File: src/rtl/pipe_ctrl_pkg.sv
// Shared Y86-64 encodings and controller state type for pipe_ctrl.
// Holds the icode/register/status constants the hazard logic compares against.
package pipe_ctrl_pkg;

    localparam logic [3:0] IMRMOVQ = 4'h5;
    localparam logic [3:0] IOPQ    = 4'h6;
    localparam logic [3:0] IJXX    = 4'h7;
    localparam logic [3:0] IRET    = 4'h9;
    localparam logic [3:0] IPOPQ   = 4'hB;
    localparam logic [3:0] RNONE   = 4'hF;
    localparam logic [2:0] SAOK    = 3'd1;

    typedef enum logic [1:0] {
        CTRL_RUN  = 2'b00,
        CTRL_RET  = 2'b01,
        CTRL_HALT = 2'b10
    } ctrl_state_e;

    // Any status other than AOK (including a bubble status) counts as an exception.
    function automatic logic stat_exc(input logic [2:0] stat);
        return (stat != SAOK);
    endfunction

    function automatic logic load_use_hazard(
        input logic [3:0] e_icode,
        input logic [3:0] e_dstm,
        input logic [3:0] src_a,
        input logic [3:0] src_b
    );
        return ((e_icode == IMRMOVQ) || (e_icode == IPOPQ)) &&
               (e_dstm != RNONE) &&
               ((e_dstm == src_a) || (e_dstm == src_b));
    endfunction

endpackage

File: src/rtl/pipe_perf_cnt.sv
// Saturating event counter: +1 per cycle inc_i is high, holds while freeze_i is high.
module pipe_perf_cnt #(
    parameter int W = 32
) (
    input  logic         clk_i,
    input  logic         rst_i,
    input  logic         inc_i,
    input  logic         freeze_i,
    output logic [W-1:0] cnt_o
);

    logic [W-1:0] cnt_d;
    logic [W-1:0] cnt_q;

    // Next count: stops at all-ones instead of wrapping.
    always_comb begin
        cnt_d = cnt_q;
        if (freeze_i) begin
            cnt_d = cnt_q;
        end else if (inc_i && (cnt_q != {W{1'b1}})) begin
            cnt_d = cnt_q + W'(1);
        end else begin
            cnt_d = cnt_q;
        end
    end

    // Count register.
    always_ff @(posedge clk_i or posedge rst_i) begin
        if (rst_i) begin
            cnt_q <= {W{1'b0}};
        end else begin
            cnt_q <= cnt_d;
        end
    end

    assign cnt_o = cnt_q;

endmodule

File: src/rtl/pipe_ctrl.sv
// Y86-64 pipeline hazard controller: stall/bubble generation, ret drain and halt latch.
// Optional stall/bubble performance counters are built when PIPE_PERF_CNT_EN is defined.
module pipe_ctrl
    import pipe_ctrl_pkg::*;
#(
    parameter int RET_DRAIN_CYC = 3
`ifdef PIPE_PERF_CNT_EN
   ,parameter int CNT_W = 32
`endif
) (
    input  logic       clk_i,
    input  logic       rst_i,
    input  logic [3:0] D_icode_i,
    input  logic [3:0] d_srcA_i,
    input  logic [3:0] d_srcB_i,
    input  logic [3:0] E_icode_i,
    input  logic [3:0] E_dstM_i,
    input  logic       e_cnd_i,
    input  logic [2:0] m_stat_i,
    input  logic [2:0] W_stat_i,
    output logic       F_stall_o,
    output logic       D_stall_o,
    output logic       D_bubble_o,
    output logic       E_bubble_o,
    output logic       M_bubble_o,
    output logic       W_stall_o,
    output logic       set_cc_o,
    output logic       halted_o
`ifdef PIPE_PERF_CNT_EN
   ,output logic [CNT_W-1:0] perf_stall_o,
    output logic [CNT_W-1:0] perf_bubble_o
`endif
);

    localparam int DW = (RET_DRAIN_CYC > 2) ? $clog2(RET_DRAIN_CYC) : 1;

    ctrl_state_e   state_d;
    ctrl_state_e   state_q;
    logic [DW-1:0] cnt_d;
    logic [DW-1:0] cnt_q;
    logic          halted_q;
    logic          load_use_s;
    logic          mispred_s;
    logic          m_exc_s;
    logic          w_exc_s;
    logic          ret_go_s;

    // Raw hazard conditions; a ret only launches from RUN when nothing older blocks it.
    always_comb begin
        load_use_s = load_use_hazard(E_icode_i, E_dstM_i, d_srcA_i, d_srcB_i);
        mispred_s  = (E_icode_i == IJXX) && !e_cnd_i;
        m_exc_s    = stat_exc(m_stat_i);
        w_exc_s    = stat_exc(W_stat_i);
        ret_go_s   = (state_q == CTRL_RUN) && (D_icode_i == IRET) && !load_use_s && !mispred_s;
    end

    // Zero-latency stage controls; forced low while reset is asserted.
    always_comb begin
        F_stall_o  = 1'b0;
        D_stall_o  = 1'b0;
        D_bubble_o = 1'b0;
        E_bubble_o = 1'b0;
        M_bubble_o = 1'b0;
        W_stall_o  = 1'b0;
        set_cc_o   = 1'b0;
        if (rst_i) begin
            F_stall_o = 1'b0;
        end else begin
            case (state_q)
                CTRL_RUN: begin
                    F_stall_o  = load_use_s | ret_go_s;
                    D_stall_o  = load_use_s;
                    D_bubble_o = mispred_s | ret_go_s;
                    E_bubble_o = mispred_s | load_use_s;
                    M_bubble_o = m_exc_s | w_exc_s;
                    W_stall_o  = w_exc_s;
                    set_cc_o   = (E_icode_i == IOPQ) && !m_exc_s && !w_exc_s;
                end
                CTRL_RET: begin
                    F_stall_o  = 1'b1;
                    D_bubble_o = 1'b1;
                    M_bubble_o = m_exc_s | w_exc_s;
                    W_stall_o  = w_exc_s;
                    set_cc_o   = (E_icode_i == IOPQ) && !m_exc_s && !w_exc_s;
                end
                CTRL_HALT: begin
                    F_stall_o  = 1'b1;
                    D_stall_o  = 1'b1;
                    M_bubble_o = 1'b1;
                    W_stall_o  = 1'b1;
                end
                default: begin
                    F_stall_o = 1'b0;
                end
            endcase
        end
    end

    // Next state: a W exception wins over both ret launch and drain exit.
    always_comb begin
        state_d = state_q;
        cnt_d   = cnt_q;
        case (state_q)
            CTRL_RUN: begin
                if (w_exc_s) begin
                    state_d = CTRL_HALT;
                    cnt_d   = {DW{1'b0}};
                end else if (ret_go_s) begin
                    state_d = CTRL_RET;
                    cnt_d   = DW'(RET_DRAIN_CYC - 1);
                end else begin
                    state_d = CTRL_RUN;
                end
            end
            CTRL_RET: begin
                if (w_exc_s) begin
                    state_d = CTRL_HALT;
                    cnt_d   = {DW{1'b0}};
                end else if (cnt_q == DW'(1)) begin
                    state_d = CTRL_RUN;
                    cnt_d   = {DW{1'b0}};
                end else begin
                    cnt_d   = cnt_q - DW'(1);
                end
            end
            CTRL_HALT: begin
                state_d = CTRL_HALT;
            end
            default: begin
                state_d = CTRL_RUN;
                cnt_d   = {DW{1'b0}};
            end
        endcase
    end

    // State, drain counter and registered halt flag.
    always_ff @(posedge clk_i or posedge rst_i) begin
        if (rst_i) begin
            state_q  <= CTRL_RUN;
            cnt_q    <= {DW{1'b0}};
            halted_q <= 1'b0;
        end else begin
            state_q  <= state_d;
            cnt_q    <= cnt_d;
            halted_q <= (state_d == CTRL_HALT);
        end
    end

    assign halted_o = halted_q;

`ifdef PIPE_PERF_CNT_EN
    pipe_perf_cnt #(.W(CNT_W)) u_stall_cnt (
        .clk_i    (clk_i),
        .rst_i    (rst_i),
        .inc_i    (F_stall_o),
        .freeze_i (state_q == CTRL_HALT),
        .cnt_o    (perf_stall_o)
    );

    pipe_perf_cnt #(.W(CNT_W)) u_bubble_cnt (
        .clk_i    (clk_i),
        .rst_i    (rst_i),
        .inc_i    (D_bubble_o | E_bubble_o),
        .freeze_i (state_q == CTRL_HALT),
        .cnt_o    (perf_bubble_o)
    );
`endif

endmodule
File: config.mk
export PLATFORM = ihp-sg13g2
export DESIGN_NAME = pipe_ctrl
export DESIGN_NICKNAME = d
export VERILOG_FILES = /design/src/rtl/pipe_ctrl_pkg.sv /design/src/rtl/pipe_perf_cnt.sv /design/src/rtl/pipe_ctrl.sv
export SDC_FILE = /design/constraint.sdc
export NUM_CORES = 1
export LEC_CHECK = 0
export BUFFER_PORTS_ARGS = -buffer_cell sg13g2_buf_2
export CAP_MARGIN = 20
export CORE_AREA = 20 20 83 86
export DETAILED_ROUTE_END_ITERATION = 7
export DIE_AREA = 0 0 103 106
export GPL_ROUTABILITY_DRIVEN = 0
export GPL_TIMING_DRIVEN = 0
export PLACE_DENSITY = 0.46
export SETUP_SLACK_MARGIN = 0.4
export SLEW_MARGIN = 20
export SYNTH_ARGS = -nofsm -noshare
export SYNTH_HDL_FRONTEND = slang
export SYNTH_SLANG_ARGS = --single-unit
File: constraint.sdc
create_clock -name clk_i -period 1.2 [get_ports clk_i]
set_input_delay 0.24 -clock clk_i [delete_from_list [all_inputs] [get_ports clk_i]]
set_output_delay 0.24 -clock clk_i [all_outputs]
set_load 0.01 [all_outputs]
==> metrics.txt, run 1 <==
synthesized area 791 um2; PD cells 224 nW/um2; failing checks setup timing; Post-Place Worst Slack -176 ps; post-route insts no fill approximately 120; Sink Count 4; GRT Total Usage 3.57%; Crit Path Class in -> out; status finished with violations; io pins 37; Crit path buffers/inverters 3; Setup violations, final 4; WL/cell 23.8 um; Mapped Nets 95; CTS hold repair buffers 0; DIE AREA 10,900 um2; Sw Share 18.0%; Layout Utilization a little over two fifths; internal power 304 uW; Worst-path clk slew around 30 ps; antenna viol nets, final 0; first-pass GRT wire length between 4000 and 5000 um; Sum Neg Setup Slack -186 ps; Post-Route WL 2810 um; top area cells in the synthesized netlist dfrbpq_1 25%, xnor2_1 15%, nor2_1 12%; Final Skew between 0.3 and 0.4 ps; Area Overhead vs Synth 109%; IO Port Bufs 36; worst-margin pin slew 160 ps; crit-path max cell delay 170 ps; root buffer cell buf_2; Mapped Cells 66; Setup crit start kind primary input; Period minus WS final around 1300 ps; ordered list of cells on the worst path buf_8, xnor2_1, nand4_1, a221oi_1, buf_2, nand2b_2, a21oi_2, buf_2; combinational group share of total power 32.5%; Psw about 67 uW; initial antenna violation count 0; Lkg Pwr 0.147 uW; # diodes 0; CTS tree done; placed instance count 104; max_cap viols 0; Synth top area share approximately a quarter; Core Region 3770 um2; DPL Wire Length approximately 2300 um; VDD IR max 5.82 mV; drt pass-1 iters 3; CTS Buffer Depth 2; vias after detailed routing 594; crit path capture type primary output; DRT iter0 DRCs 14; Synth cell types 19; cell taking the most area after synthesis dfrbpq_1; Hold/Removal Path Class reg -> reg; Cell Rows 16; GRT Residual Overflow 0; synthesized flop and latch total 4; fin crit share 106%; Crit path top cell by count buf_2; fraction of layout cells with a size suffix above 1 52.5%; RSZ-0062 raised after global routing yes; CTS H-tree depth 1; final slew viol count 0; Rel. slew slack 93.6%; pin count of the biggest net entering global routing 9; Well Taps 0; Crit path required time ~960 ps; Initial Util about a fifth; worst skew pair latency 130 ps; CP delay by family, top buffers and inverters; setup ws final -69.2 ps; CTS Buf Count 3; f_max 0.788 GHz; Yosys warnings 1; via count of the first global-routing pass ~630; sequential share of power 46.1%; Hold Vio Cnt, Final 0; DIE WIDTH around 100 um; DRC Markers 0; max-fanout violation count 0; # nets final roughly 150; DR vias/cell ~5.0; Syn Area/Cell 12.0 um2; clock network power share 21.4%; sequential fraction of the synthesis area around a quarter; WP data arrival 1030 ps; CP max-delay cell a221oi_1; Die H ~110 um; largest fanout on the critical path 3
## sequential cells by signal, indices dropped and copies added (netlist names)
name	flops
cnt_q	2
halted_o	1
state_q	1
## worst min-delay path: stages, from the launching register on
cell,delay (ps)
dfrbpq_1,190
a22oi_1,70
o21ai_1,40
## routing by layer
layer	global-route usage, %	routed length, um	vias to the layer above
Metal3	5.17	1190	0
Metal5	0	0	-
Metal1	-	-	337
Metal2	9.84	1620	257
Metal4	0	0	0
## through the flow
| stage | hold WS, ps | area [um2] | power [uW] |
|---|---|---|---|
| 2_1_floorplan | 307 | 835 | 203 |
| 3_3_place_gp | 336 | 1160 | 248 |
| 3_5_place_dp | 326 | 1180 | 249 |
| 4_1_cts | 333 | 1510 | 363 |
| 5_1_grt | 347 | 1650 | 390 |
| 6_report | 334 | 1650 | 371 |
## power by group through the flow
| stage | clock network, uW | logic (uW) | registers, uW |
|---|---|---|---|
| after floorplan | 0 | 30.4 | 172 |
| after global placement | 0 | 75.6 | 172 |
| after detailed placement | 0 | 77.2 | 172 |
| after CTS | 80.5 | 111 | 171 |
| after global routing | 91.2 | 128 | 171 |
| final | 79.6 | 121 | 171 |
## logic make-up after synthesis
family | count (synthesis) | synth area share, %
simple gates | 36 | 40.1
flops | 4 | 24.8
xor+xnor | 8 | 14.7
compound gates | 13 | 16.7
buf+inv | 5 | 3.67
## repair_timing
action	in CTS	in global routing
endpoints found under the hold margin	0	0
pin swaps	9	6
resized for setup	25	10
setup buffers	7	4
endpoints found under the setup margin	10	10
## synthesized netlist by cell type
master    instances
a21o_1            2
a21oi_1           5
a221oi_1          1
a22oi_1           1
buf_1             1
dfrbpq_1          4
inv_1             4
nand2_1           5
nand2b_1          1
nand2b_2          1
nand3_1           2
nand3b_1          2
nand4_1           5
nor2_1           13
nor2b_1           2
nor3_1            4
nor4_1            1
o21ai_1           4
xnor2_1           8
## cell type report
cell class              instances  area, um2
multi-input cells              57        642
plain buffers                   1       23.6
clock buffers                   3       27.2
flip-flops and latches          4        198
inverters                       4       23.6
repair buffers                 49        740
fillers                       247       2120
## placed cells by master (no fill, tap or decap)
cell type / netlist / routed
nand3b_1: 2 / 2
a21oi_2: 0 / 3
buf_1: 1 / 9
dfrbpq_1: 4 / 3
nor4_2: 0 / 1
a21o_1: 2 / 1
nand2_2: 0 / 1
inv_1: 4 / 3
nand2b_2: 1 / 1
a21oi_1: 5 / 2
nor2b_1: 2 / 2
xnor2_1: 8 / 8
a22oi_1: 1 / 1
nand3_1: 2 / 2
nand2_1: 5 / 4
a21o_2: 0 / 1
nor2_1: 13 / 7
a221oi_1: 1 / 1
nor3_1: 4 / 1
buf_16: 0 / 7
o21ai_1: 4 / 4
nor3_2: 0 / 3
buf_2: 0 / 32
nor2_2: 0 / 6
buf_8: 0 / 5
dfrbpq_2: 0 / 1
nand4_1: 5 / 5
inv_2: 0 / 1
nand2b_1: 1 / 1
## final timing paths
check	cells past startpoint	startpoint	slack, ps	to
min reg2reg	2	cnt_q[1]	330	cnt_q[1]
min in group asynchronous	2	rst_i	430	state_q[0]
max	8	E_dstM_i[3]	-70	D_bubble_o
max reg2reg	6	state_q[0]	360	cnt_q[0]
min	2	cnt_q[1]	330	cnt_q[1]
max in group asynchronous	2	rst_i	750	cnt_q[0]
No activity file was read; power rests on OpenSTA's default activity.
==> run 2: changes to the inputs <==
--- a/config.mk
+++ b/config.mk
@@ -18,3 +18,4 @@
 export SYNTH_ARGS = -nofsm -noshare
 export SYNTH_HDL_FRONTEND = slang
 export SYNTH_SLANG_ARGS = --single-unit
+export TNS_END_PERCENT = 5
==> run 2 against run 1 <==
Compared with the run above:
- the run still ends with setup timing unresolved
- wire length decreased by 5.2%
- flip-flop and latch count unchanged
- global-route usage is essentially flat
- final cell count down 6.8%
- non-clock buffer count fell by 8
- combinational power shrank 8%
- core utilization decreased by 5.5 points
- setup slack got worse by 37 ps
- register-to-register slack lost 40 ps
- critical path type unchanged
==> metrics.txt, run 2 (same netlist as run 1, synthesis figures left out) <==
combinational group share of total power 30.7%; most frequent cells in the layout 33 x buf_2, 11 x nor2_1, 8 x xnor2_1; Die H 106 um; pin count of the biggest net entering global routing 9; Hold/Removal Path Class in -> reg; CTS tree done; first-pass GRT wire length 4090 um; fraction of layout cells with a size suffix above 1 a little under half; WL/cell 24.2 um; CTS hold repair buffers 0; Final Skew 0.987 ps; Area Overhead vs Synth 83.0%; crit path capture type primary output; CTS H-tree depth 1; Lkg Pwr 0.157 uW; Placed Area 1140 um2; Rel. slew slack between 90 and 100%; internal power 296 uW; Period minus WS final 1310 ps; drt pass-1 iters 4; Cell Rows 16; setup ws final -107 ps; CTS Buffer Depth 2; post-route insts no fill 110; wl on Metal2 1450 um; commonest non-fill, non-tap cell in the layout buf_2; total power roughly 360 uW; root buffer cell buf_2; DR vias/cell 5.31; Core Region around 3800 um2; Well Taps 0; DIE WIDTH 103 um; Setup crit start kind primary input; Routed Metal3 length 1220 um; final slew viol count 0; io pins 37; hold depth 3; vias after detailed routing 584; Sw Share 18.1%; max_cap viols 0; DIE AREA 10,900 um2; worst-margin pin slew 170 ps; Metal4 Wirelength 0 um; DRT iter0 DRCs 7; # nets final 141; Crit path required time 960 ps; antenna viol nets, final 0; worst skew pair latency between 100 and 150 ps; Setup violations, final 4; VDD IR max 1.10 mV; Top reg by flops cnt_q; GRT Total Usage 3.54%; status finished with violations; post-route cell area 1450 um2; # diodes 0; Register-to-Register Path Depth 6; clock network power share 22.1%; max-fanout violation count 0; max reg flops 2; fin crit share 109%; largest fanout on the critical path 3; placed instance count 104; failing checks setup timing; CTS Buf Count 3; PD cells 250 nW/um2; RSZ-0062 raised after global routing yes; Initial Util 21.0%; f_max 0.765 GHz; Post-Route WL 2670 um; sequential share of power a little under half; via count of the first global-routing pass approximately 640; Crit Path Class in -> out; WP data arrival 1070 ps; initial antenna violation count 0; GRT Residual Overflow 0; DRC Markers 0; Hold Vio Cnt, Final 0; IO Port Bufs 36; DPL Wire Length between 2000 and 2500 um; Psw 65.5 uW; Worst-path clk slew approximately 30 ps; Sink Count 4
## run 2: cell count changes in the layout (fill, tap and decap cells not counted), sizes merged
cell	change
buf	-8
## run 2: power by group through the flow
stage | logic (uW) | clock network [uW] | registers [uW]
floorplan | 29.1 | 0 | 172
global placement | 74.1 | 0 | 172
detailed placement | 75.1 | 0 | 172
CTS | 106 | 82.5 | 171
finish | 111 | 79.9 | 171
global route | 119 | 89.6 | 171
## run 2: metrics by stage
step / util [%] / hold slack [ps] / setup TNS (ps) / setup WS (ps)
floorplan: - / 307 / 0 / 109
global placement: 29.8 / 331 / -838 / -223
detailed placement: 30.1 / 339 / -730 / -201
CTS: 37.4 / 330 / -229 / -75.2
global route: 38.4 / 336 / -561 / -157
finish: 38.4 / 330 / -341 / -107
## run 2: critical path, cell delays in order
cell	delay (ps)
buf_8	60
xnor2_1	80
nand4_1	140
a221oi_1	190
buf_2	130
nand2b_2	100
a21oi_2	50
buf_2	90
## run 2: path summary, 6_finish.rpt
check	from	end	slack (ps)
worst min register to register	cnt_q[1]	cnt_q[1]	340
min in group asynchronous	rst_i	halted_o	430
worst max register to register	state_q[0]	cnt_q[1]	320
worst max-delay path	d_srcB_i[0]	D_bubble_o	-110
max in group asynchronous	rst_i	cnt_q[1]	750
worst min-delay path	W_stat_i[0]	state_q[0]	330
## run 2: final cells by class
| type | instances | area, um2 |
|---|---|---|
| buffer | 1 | 7.26 |
| clock buffer | 3 | 27.2 |
| fill | 253 | 2330 |
| inverter | 4 | 21.8 |
| multi-input combinational | 57 | 610 |
| sequential | 4 | 196 |
| timing repair buffer | 41 | 586 |
## run 2: layer usage
metal	track usage (%)	part of all wire, %	vias up
Metal1	-	-	322
Metal2	9.10	54	262
Metal3	5.56	46	0
Metal4	0	0	0
Metal5	0	0	-
## run 2: what timing repair did
action | CTS | global route
endpoints found under the setup margin | 10 | 10
resized for setup | 19 | 3
gates cloned | 0 | 0
setup buffers | 2 | 1
pin swaps | 14 | 12
